## src/rtl/serial_word_comparator_pkg.sv

```systemverilog
// Shared types and sizing helpers for the serial word comparator.
package serial_word_comparator_pkg;

    typedef enum logic [1:0] {
        IDLE = 2'd0,
        RUN  = 2'd1,
        DONE = 2'd2
    } state_t;

    function automatic int digits_of(input int width);
        return width / 2;
    endfunction

    // Counter must hold DIGITS-1; keep at least one bit for the single-digit case.
    function automatic int cnt_width(input int digits);
        return (digits > 1) ? $clog2(digits) : 1;
    endfunction

endpackage

```

## src/rtl/serial_word_comparator_cmp2.sv

```systemverilog
// Existing 2-bit magnitude compare stage: one-hot GT/LT/EQ for a single digit.
module comparator_2bit (
    input  logic [1:0] a,
    input  logic [1:0] b,
    output logic       gt,
    output logic       lt,
    output logic       eq
);

    assign gt = (a > b);
    assign lt = (a < b);
    assign eq = (a == b);

endmodule

```

## src/rtl/serial_word_comparator.sv

```systemverilog
// Multi-cycle unsigned magnitude comparator: walks 2-bit digits MSB first and exits at the first difference.
module serial_word_comparator
    import serial_word_comparator_pkg::*;
#(
    parameter int WIDTH = 8
) (
    input  logic             clk,
    input  logic             rst_n,
    input  logic             in_valid,
    output logic             in_ready,
    input  logic [WIDTH-1:0] a,
    input  logic [WIDTH-1:0] b,
    output logic             out_valid,
    input  logic             out_ready,
    output logic             gt,
    output logic             lt,
    output logic             eq,
    output logic             busy
);

    localparam int DIGITS = digits_of(WIDTH);
    localparam int CNT_W  = cnt_width(DIGITS);
    localparam logic [CNT_W-1:0] CNT_INIT = CNT_W'(DIGITS - 1);

    generate
        if ((WIDTH < 2) || ((WIDTH % 2) != 0)) begin : g_width_check
            $error("serial_word_comparator: WIDTH must be even and >= 2");
        end
    endgenerate

    state_t           state, state_d;
    logic [WIDTH-1:0] sa, sa_d;
    logic [WIDTH-1:0] sb, sb_d;
    logic [CNT_W-1:0] cnt, cnt_d;
    logic             gt_d, lt_d, eq_d;
    logic             dig_gt, dig_lt, dig_eq;

    comparator_2bit u_cmp (
        .a  (sa[WIDTH-1:WIDTH-2]),
        .b  (sb[WIDTH-1:WIDTH-2]),
        .gt (dig_gt),
        .lt (dig_lt),
        .eq (dig_eq)
    );

    assign in_ready  = (state == IDLE);
    assign busy      = (state == RUN);
    assign out_valid = (state == DONE);

    always_ff @(posedge clk or negedge rst_n) begin
        if (!rst_n) begin
            state <= IDLE;
            sa    <= '0;
            sb    <= '0;
            cnt   <= '0;
            gt    <= 1'b0;
            lt    <= 1'b0;
            eq    <= 1'b0;
        end else begin
            state <= state_d;
            sa    <= sa_d;
            sb    <= sb_d;
            cnt   <= cnt_d;
            gt    <= gt_d;
            lt    <= lt_d;
            eq    <= eq_d;
        end
    end

    always_comb begin
        state_d = state;
        sa_d    = sa;
        sb_d    = sb;
        cnt_d   = cnt;
        gt_d    = gt;
        lt_d    = lt;
        eq_d    = eq;
        case (state)
            IDLE: begin
                if (in_valid) begin
                    sa_d    = a;
                    sb_d    = b;
                    cnt_d   = CNT_INIT;
                    gt_d    = 1'b0;
                    lt_d    = 1'b0;
                    eq_d    = 1'b0;
                    state_d = RUN;
                end
            end
            RUN: begin
                // dig_eq is implied by neither GT nor LT; the digit decision only needs those two.
                if (dig_gt || dig_lt) begin
                    gt_d    = dig_gt;
                    lt_d    = dig_lt;
                    state_d = DONE;
                end else if (cnt == '0) begin
                    eq_d    = dig_eq;
                    state_d = DONE;
                end else begin
                    sa_d  = sa << 2;
                    sb_d  = sb << 2;
                    cnt_d = cnt - 1'b1;
                end
            end
            DONE: begin
                if (out_ready) begin
                    state_d = IDLE;
                end
            end
            default: state_d = IDLE;
        endcase
    end

endmodule

```

## config.mk

```make
export PLATFORM = asap7
export DESIGN_NAME = serial_word_comparator
export DESIGN_NICKNAME = d
export VERILOG_FILES = /design/src/rtl/serial_word_comparator_pkg.sv /design/src/rtl/serial_word_comparator_cmp2.sv /design/src/rtl/serial_word_comparator.sv
export SDC_FILE = /design/constraint.sdc
export NUM_CORES = 1
export LEC_CHECK = 0
export BUFFER_PORTS_ARGS = -buffer_cell BUFx2_ASAP7_75t_R
export CORE_MARGIN = 2.5
export CORE_UTILIZATION = 40
export CORNER = TC
export CTS_BUF_LIST = BUFx8_ASAP7_75t_R
export DETAILED_ROUTE_END_ITERATION = 10
export GPL_ROUTABILITY_DRIVEN = 0
export SYNTH_ARGS = -nofsm -noshare
export SYNTH_HDL_FRONTEND = slang
export SYNTH_SLANG_ARGS = --single-unit
export TNS_END_PERCENT = 10
```

## constraint.sdc

```tcl
# times in ps, capacitances in fF
create_clock -name clk -period 680 [get_ports clk]
set_input_delay 102 -clock clk [delete_from_list [all_inputs] [get_ports clk]]
set_output_delay 102 -clock clk [all_outputs]
set_load 5 [all_outputs]
```

Word level (Yosys, flattened, before mapping). Index checks and enable logic that the tools add are counted. W data, S select, Z words.

ROM bits: 0. Bits in latches: 0. Register bits after elaboration: 23. Input bits: 20. Output and inout port bits: 6. Memories kept: 0. Word-level logic and storage cells: 53. Memory bits (writable): 0.

Reduce and logical (&&, ||, !) cells: 8. Multiplexer cells: 25. $add $sub $neg: 1. Shift operators: 0. Divide/modulo/power cells: 0. Equal/unequal tests: 10. Bitwise operators: 0. $mul: 0. Order comparisons: 2.

Operator list (count): $mux W8 (6); $pmux W8 S2 (2); $mux W2 (7); $reduce_and A4 Y1 (2); $ne A2 B1 Y1 const B (3); $ne A2 B2 Y1 const B (3); $pmux W1 S2 (3); $pmux W2 S3 (1); $reduce_and A3 Y1 (2); $mux W1 (5); $logic_not A2 Y1 (2); $pmux W2 S2 (1); $ne A3 B1 Y1 const B (1); $eq A2 B1 Y1 const B (1); $eq A2 B2 Y1 (1); $eq A2 B2 Y1 const B (1); $gt A2 B2 Y1 (1); $lt A2 B2 Y1 (1); $reduce_bool A2 Y1 (1); $sub A2 B1 Y2 const B (1); $logic_or A1 B1 Y1 (1).

Longest topological paths before layout. Gate-level depths: netlist of run 1.

Depth after elaboration: 4. Gate-level depth with buffers: 6. Mapped depth without buffers: 5.

Hierarchy. Synthesis of run 1 repeated with hierarchy kept, for this count alone.

Cells, all modules: 138. Area total of the unflattened synthesis: 19.406 um2.

By module, submodules not included: serial_word_comparator (cells each 129, area an instance 18.429 um2, times used 1, sequential area each 8.719 um2); comparator_2bit (cells each 9, area an instance 0.977 um2, times used 1, sequential area each 0.000 um2).

Worst setup path before layout of run 1. Ideal clock, no wire load.

Path kind: flip-flop to output port. Start: reg state[0]. End: out busy. Data arrival time: 159.0 ps. Buffers on the path: 1. Slack: 419.0 ps. Stages on the path, launching flop included: 5. Required time: 578.0 ps. Path through: DFFASRHQNx1 INVx2 NAND2x1 INVx1 BUFx3.

Word-level cells in the longest chain between the ends: 1.

RTL lines: start, declared (RTL line serial_word_comparator.sv:31) `state_t state, state_d;`; start signal, assigned (RTL line serial_word_comparator.sv:60) `state <= state_d;`; $eq A2 B1 Y1 (RTL line serial_word_comparator.sv:47) `assign busy = (state == RUN);`; end, declared (RTL line serial_word_comparator.sv:18) `output logic busy`.

No other way between the ends.

Worst setup path in the final report of run 1. Ends and elaborated chain as after synthesis.

==> reports/results.tsv, run 1 <==
metric	value	unit
area_growth	20.46	%
outcome	completed	
clkSinkCount	23	
die_w	12.04	µm
reg2reg_depth	5	
io_buffers	25	
slew_headroom	63.53	%
grt_pass1_wl	686	µm
postRouteAntennaNets	0	
via_per_inst	6.296	
ys_warn_count	1	
m4_length	55	µm
rr_endpoint	sb[6]$_DFFE_PN0P_	
cp_slowest_stage_delay	96	ps
start_util	42.14	%
p_leak	0.01504	µW
critPathArrivalTime	343	ps
cp_max_fo	14	
wl	445	µm
path_clk_slew	18	ps
hold_violations	0	
placed_area	23.30	µm²
crit_type	flop to output pin	
cp_slowest_cell	DFFASRHQNx1	
synthAdderAreaFrac	0	%
fin_nets	211	
cp_top_family	buffers and inverters	
final-max-slew-violation-count	0	
hold_buffers	0	
tns	0	ps
synth_xor_area_share	1.766	%
post-dp-hpwl	346.1	µm
htreeDepth	1	
core	47.02	µm²
grt.total_usage	3.645	%
synth-seq-area-share	44.00	%
dieHeight	12.04	µm
finClkSkew	2.434	ps
min_path_type	flop to flop	
route.m3.wl	199	µm
yosys.area_share.simple	16.48	%
holdWs	67.76	ps
p_per_area	11410	mW/mm²
crit_chain	INVx2 -> NAND2x1 -> INVx1 -> BUFx2	
synth-seq-cells	23	
synth_comb_area_leader	compound AO/OA/AOI/OAI gates	
netlist_area	19.81	µm²
synth_compound_area_share	27.96	%
worstHoldPathCells	2	
die-area	144.9	µm²
critPathBufInv	3	
avgSynthCellArea	0.1348	µm²
final_cell_mix	BUFx2 (25), INVx1 (23), DFFASRHQNx1 (23), TIEHIx1 (23), AO21x1 (21)	
startpoint_type	flop	
period_share	65.45	%
cts_buffer_depth	2	
cts_root_buffer	BUFx8	
vdd_ir_drop_max	2.078	mV
first_pass_iters	3	
m2_length	157	µm
final_common_cell	BUFx2	
vias	1511	
cts_buffers	3	
routedWlPerCell	1.854	µm
regToRegSetupSlack	352	ps
insertion_delay	46	ps
r2r_start	state[0]$_DFFE_PN0P_	
first_global_vias	1401	
max_freq	2.247	GHz
setup_viol	0	
drc	0	
design_area	23.87	µm²
yosysUniqueCellTypes	20	
post_cts_resized	0	
num_rows	25	
utilization	50.76	%
syn_inst	147	
drtIter0Drc	23	
hold_start	sb[1]$_DFFE_PN0P_	
tritoncts	done	
cp-end-kind	output pin	
period_minus_slack	445.0	ps
grt_max_degree	24	
post_cts.repair.setup_buffers	0	
whs_endpoint	sb[1]$_DFFE_PN0P_	
ios	26	
rsz0062_at_grt	no	
n_antenna_cell	0	
grt-ovfl-total	0	
drive_above_1_share	35.26	%
cp.required	578	ps
drv_cap	0	
tightest_slew	116.7	ps
power breakdown:
| part | total, µW | internal [µW] | switching [µW] |
|---|---|---|---|
| clock network | 27.6 | 15.3 | 12.3 |
| logic | 161 | 77.4 | 83.4 |
| registers | 83.7 | 69.2 | 14.5 |
| total | 272 | 162 | 110 |
kinds of logic (layout without fill, tap and decap cells):
logic type	after synthesis	count (layout)
AOI/OAI and AO/OA	53	53
and+or+nand+nor	35	35
buffers and inverters	33	54
DFF	23	23
xor gates and xnor gates	2	2
other	1	23
cell usage after synthesis, drive strengths merged:
cell type | number | area (µm²)
AO21 | 21 | 1.837
AOI21 | 2 | 0.2333
AND3 | 7 | 0.6124
OR2 | 7 | 0.6124
DFFASRHQN | 23 | 8.719
XNOR2 | 2 | 0.3499
NAND3 | 1 | 0.2916
OA21 | 10 | 1.021
OR3 | 12 | 1.050
OA211 | 13 | 1.516
INV | 25 | 1.137
AO32 | 6 | 0.6998
AND2 | 4 | 0.3499
NAND2 | 4 | 0.3499
BUF | 8 | 0.7582
TIEHI | 1 | 0.04374
AO211 | 1 | 0.2333
cell type report:
class,count,area [µm²]
Tap cell,50,1.458
Multi-Input combinational cell,90,9.156
Inverter,25,1.137
Fill cell,265,23.15
Sequential cell,23,8.719
Tie cell,23,1.006
Timing Repair Buffer,25,1.823
Clock buffer,3,0.5249
Clock inverter,1,0.04374
metrics by stage:
stage / total power [µW] / instances / setup WS (ps)
after detailed placement: 246.1 / 236 / 285.8
after global placement: 244.1 / 236 / 293.4
after floorplan: 232.7 / 169 / 419.0
after CTS: 273.8 / 240 / 235.1
after global routing: 282.6 / 240 / 218.3
final: 272.2 / 240 / 235.0
metal layers:
metal	share of wire, %	vias up	global-route usage (%)
M1	-	563	-
M2	35	825	7.283
M3	45	105	6.782
M4	12	18	1.892
M5	7.2	0	1.931
M6	0	0	0
M7	0	-	0
worst register-to-register path: cells and delay by family, from the launching register on:
family                 cells  stage delay [ps]
flip-flops                 1               96
AND/OR/NAND/NOR            1               49
buffers and inverters      2              103
AO/OA/AOI/OAI              2               76
state kept, by name (all words and copies together) (netlist names):
signal	cells
eq	1
sb	8
state	2
cnt	2
lt	1
sa	8
gt	1
worst max-delay path by stage:
stage                               from   end  slack, ps  cells past startpoint
detailed placement  state[0]$_DFFE_PN0P_  busy        286                      4
floorplan           state[0]$_DFFE_PN0P_  busy        419                      4
finish              state[0]$_DFFE_PN0P_  busy        235                      4
global placement    state[0]$_DFFE_PN0P_  busy        293                      4
CTS                 state[0]$_DFFE_PN0P_  busy        235                      4
global route        state[0]$_DFFE_PN0P_  busy        218                      4
No activity file was read; power rests on OpenSTA's default activity.
==> run 2, diff against run 1 <==
clock period = 460 ps   (was 680 ps; I/O delays follow)
==> run 2 against run 1 <==
Net effect:
- total power up 50%
- highest routed layer unchanged
- largest cell class unchanged
- critical path type unchanged
- register-to-register slack worse by 200 ps
- sequential share of layout area down 0.16 points
==> reports/results.tsv, run 2 (same netlist as run 1, synthesis figures left out) <==
metric	value	unit
drv_cap	0	
placed_area	23.39	µm²
die-area	144.9	µm²
p_per_area	17010	mW/mm²
vdd_ir_drop_max	3.340	mV
final_common_cell	BUFx2	
rr_endpoint	sb[4]$_DFFE_PN0P_	
design_area	23.97	µm²
cts_root_buffer	BUFx8	
reg_top3	sa (8), sb (8)	
postRouteAntennaNets	0	
core	47.02	µm²
critPathArrivalTime	317	ps
p_sw	166.6	µW
regToRegSetupSlack	156	ps
clkSinkCount	23	
multi_input_area	9.156	µm²
hold_violations	0	
fill_cells	270	
cp_max_fo	14	
p_leak	0.01519	µW
routedWlPerCell	1.880	µm
insertion_delay	47	ps
num_rows	25	
io_buffers	25	
wl	453	µm
final-max-slew-violation-count	0	
rsz0062_at_grt	no	
tritoncts	done	
cp-end-kind	output pin	
max_freq	2.589	GHz
switching_share	40.87	%
path_clk_slew	17	ps
cp.required	391	ps
cts_buffer_depth	2	
min_path_type	input pin to async pin	
period_minus_slack	386.2	ps
via_per_inst	6.046	
grt-ovfl-total	0	
start_util	42.14	%
r2r_start	state[0]$_DFFE_PN0P_	
worstSetupEndpoint	busy	
die_w	12.04	µm
startpoint_type	flop	
outcome	completed	
drtIter0Drc	28	
first_pass_iters	2	
drive_above_1_share	36.13	%
clkPwrFrac	10.4	%
p_total	407.8	µW
fin_nets	212	
critical_path.startpoint	state[0]$_DFFE_PN0P_	
period_share	83.97	%
dieHeight	12.04	µm
final_cell_mix	BUFx2 (25), DFFASRHQNx1 (23), TIEHIx1 (23)	
vias	1457	
grt_pass1_wl	691	µm
seqCellArea	8.719	µm²
setup_viol	0	
area_growth	20.97	%
internal-power	241.1	µW
post_cts_resized	0	
grt.total_usage	3.711	%
finClkSkew	2.877	ps
reg2reg_depth	6	
slew_headroom	65.09	%
tns	0	ps
tightest_slew	111.7	ps
post-dp-hpwl	346.8	µm
ios	26	
crit_type	flop to output pin	
cts_buffers	3	
power_frac_comb	59.4	%
post_cts.repair.setup_buffers	0	
grt_max_degree	24	
n_antenna_cell	0	
hold_buffers	0	
htreeDepth	1	
drc	0	
seq_power_share	30.2	%
first_global_vias	1353	
-- run 2: cell types whose count changed in the layout (fill, tap and decap cells not counted), sizes merged --
cell and delta:
BUF +1
-- run 2: layout make-up --
cell class                 count  share of cell area (%)
timing repair buffer          26                   7.968
sequential                    23                   36.37
tap                           50                   6.083
clock inverter                 1                  0.2433
clock buffer                   3                   2.190
multi-input combinational     90                   38.20
inverter                      25                   4.745
tie                           23                   4.197
-- run 2: worst min-delay path by stage --
stage | slack, ps | start | to
6_report | 36 | rst_n | lt$_DFFE_PN0P_
5_1_grt | 37 | rst_n | lt$_DFFE_PN0P_
4_1_cts | 37 | rst_n | lt$_DFFE_PN0P_
3_5_place_dp | 69 | eq$_DFFE_PN0P_ | eq$_DFFE_PN0P_
3_3_place_gp | 68 | eq$_DFFE_PN0P_ | eq$_DFFE_PN0P_
2_1_floorplan | 48 | rst_n | cnt[0]$_DFFE_PN0P_
-- run 2: power by group through the flow --
stage,sequential [µW],combinational (µW),clock [µW]
final,123,242,42.2
after global routing,125,253,44.8
after CTS,124,242,43.1
after detailed placement,125,241,0
after global placement,124,239,0
after floorplan,117,227,0
-- run 2: routing by layer --
| layer | track usage, % | routed length, µm | share of wire (%) |
|---|---|---|---|
| M2 | 7.569 | 167 | 37 |
| M7 | 0 | 0 | 0 |
| M3 | 6.885 | 206 | 45 |
| M5 | 1.820 | 30 | 6.6 |
| M6 | 0 | 0 | 0 |
| M4 | 1.919 | 49 | 11 |
-- run 2: critical path: stages (launching register included) --
cell and delay (ps):
DFFASRHQNx1 97, INVx2 35, NAND2x1 49, INVx1 17, BUFx3 33, BUFx2 35
-- run 2: stage by stage --
| stage | hold WS, ps | std cells | setup slack [ps] | utilization [%] |
|---|---|---|---|---|
| after global routing | 37.13 | 241 | 64.51 | 50.98 |
| final | 35.99 | 241 | 73.75 | 50.98 |
| after CTS | 37.45 | 241 | 75.73 | 50.98 |
| after global placement | 68.31 | 237 | 134.8 | 49.74 |
| after floorplan | 47.84 | 169 | 227.8 | - |
| after detailed placement | 69.21 | 237 | 128.0 | 49.74 |
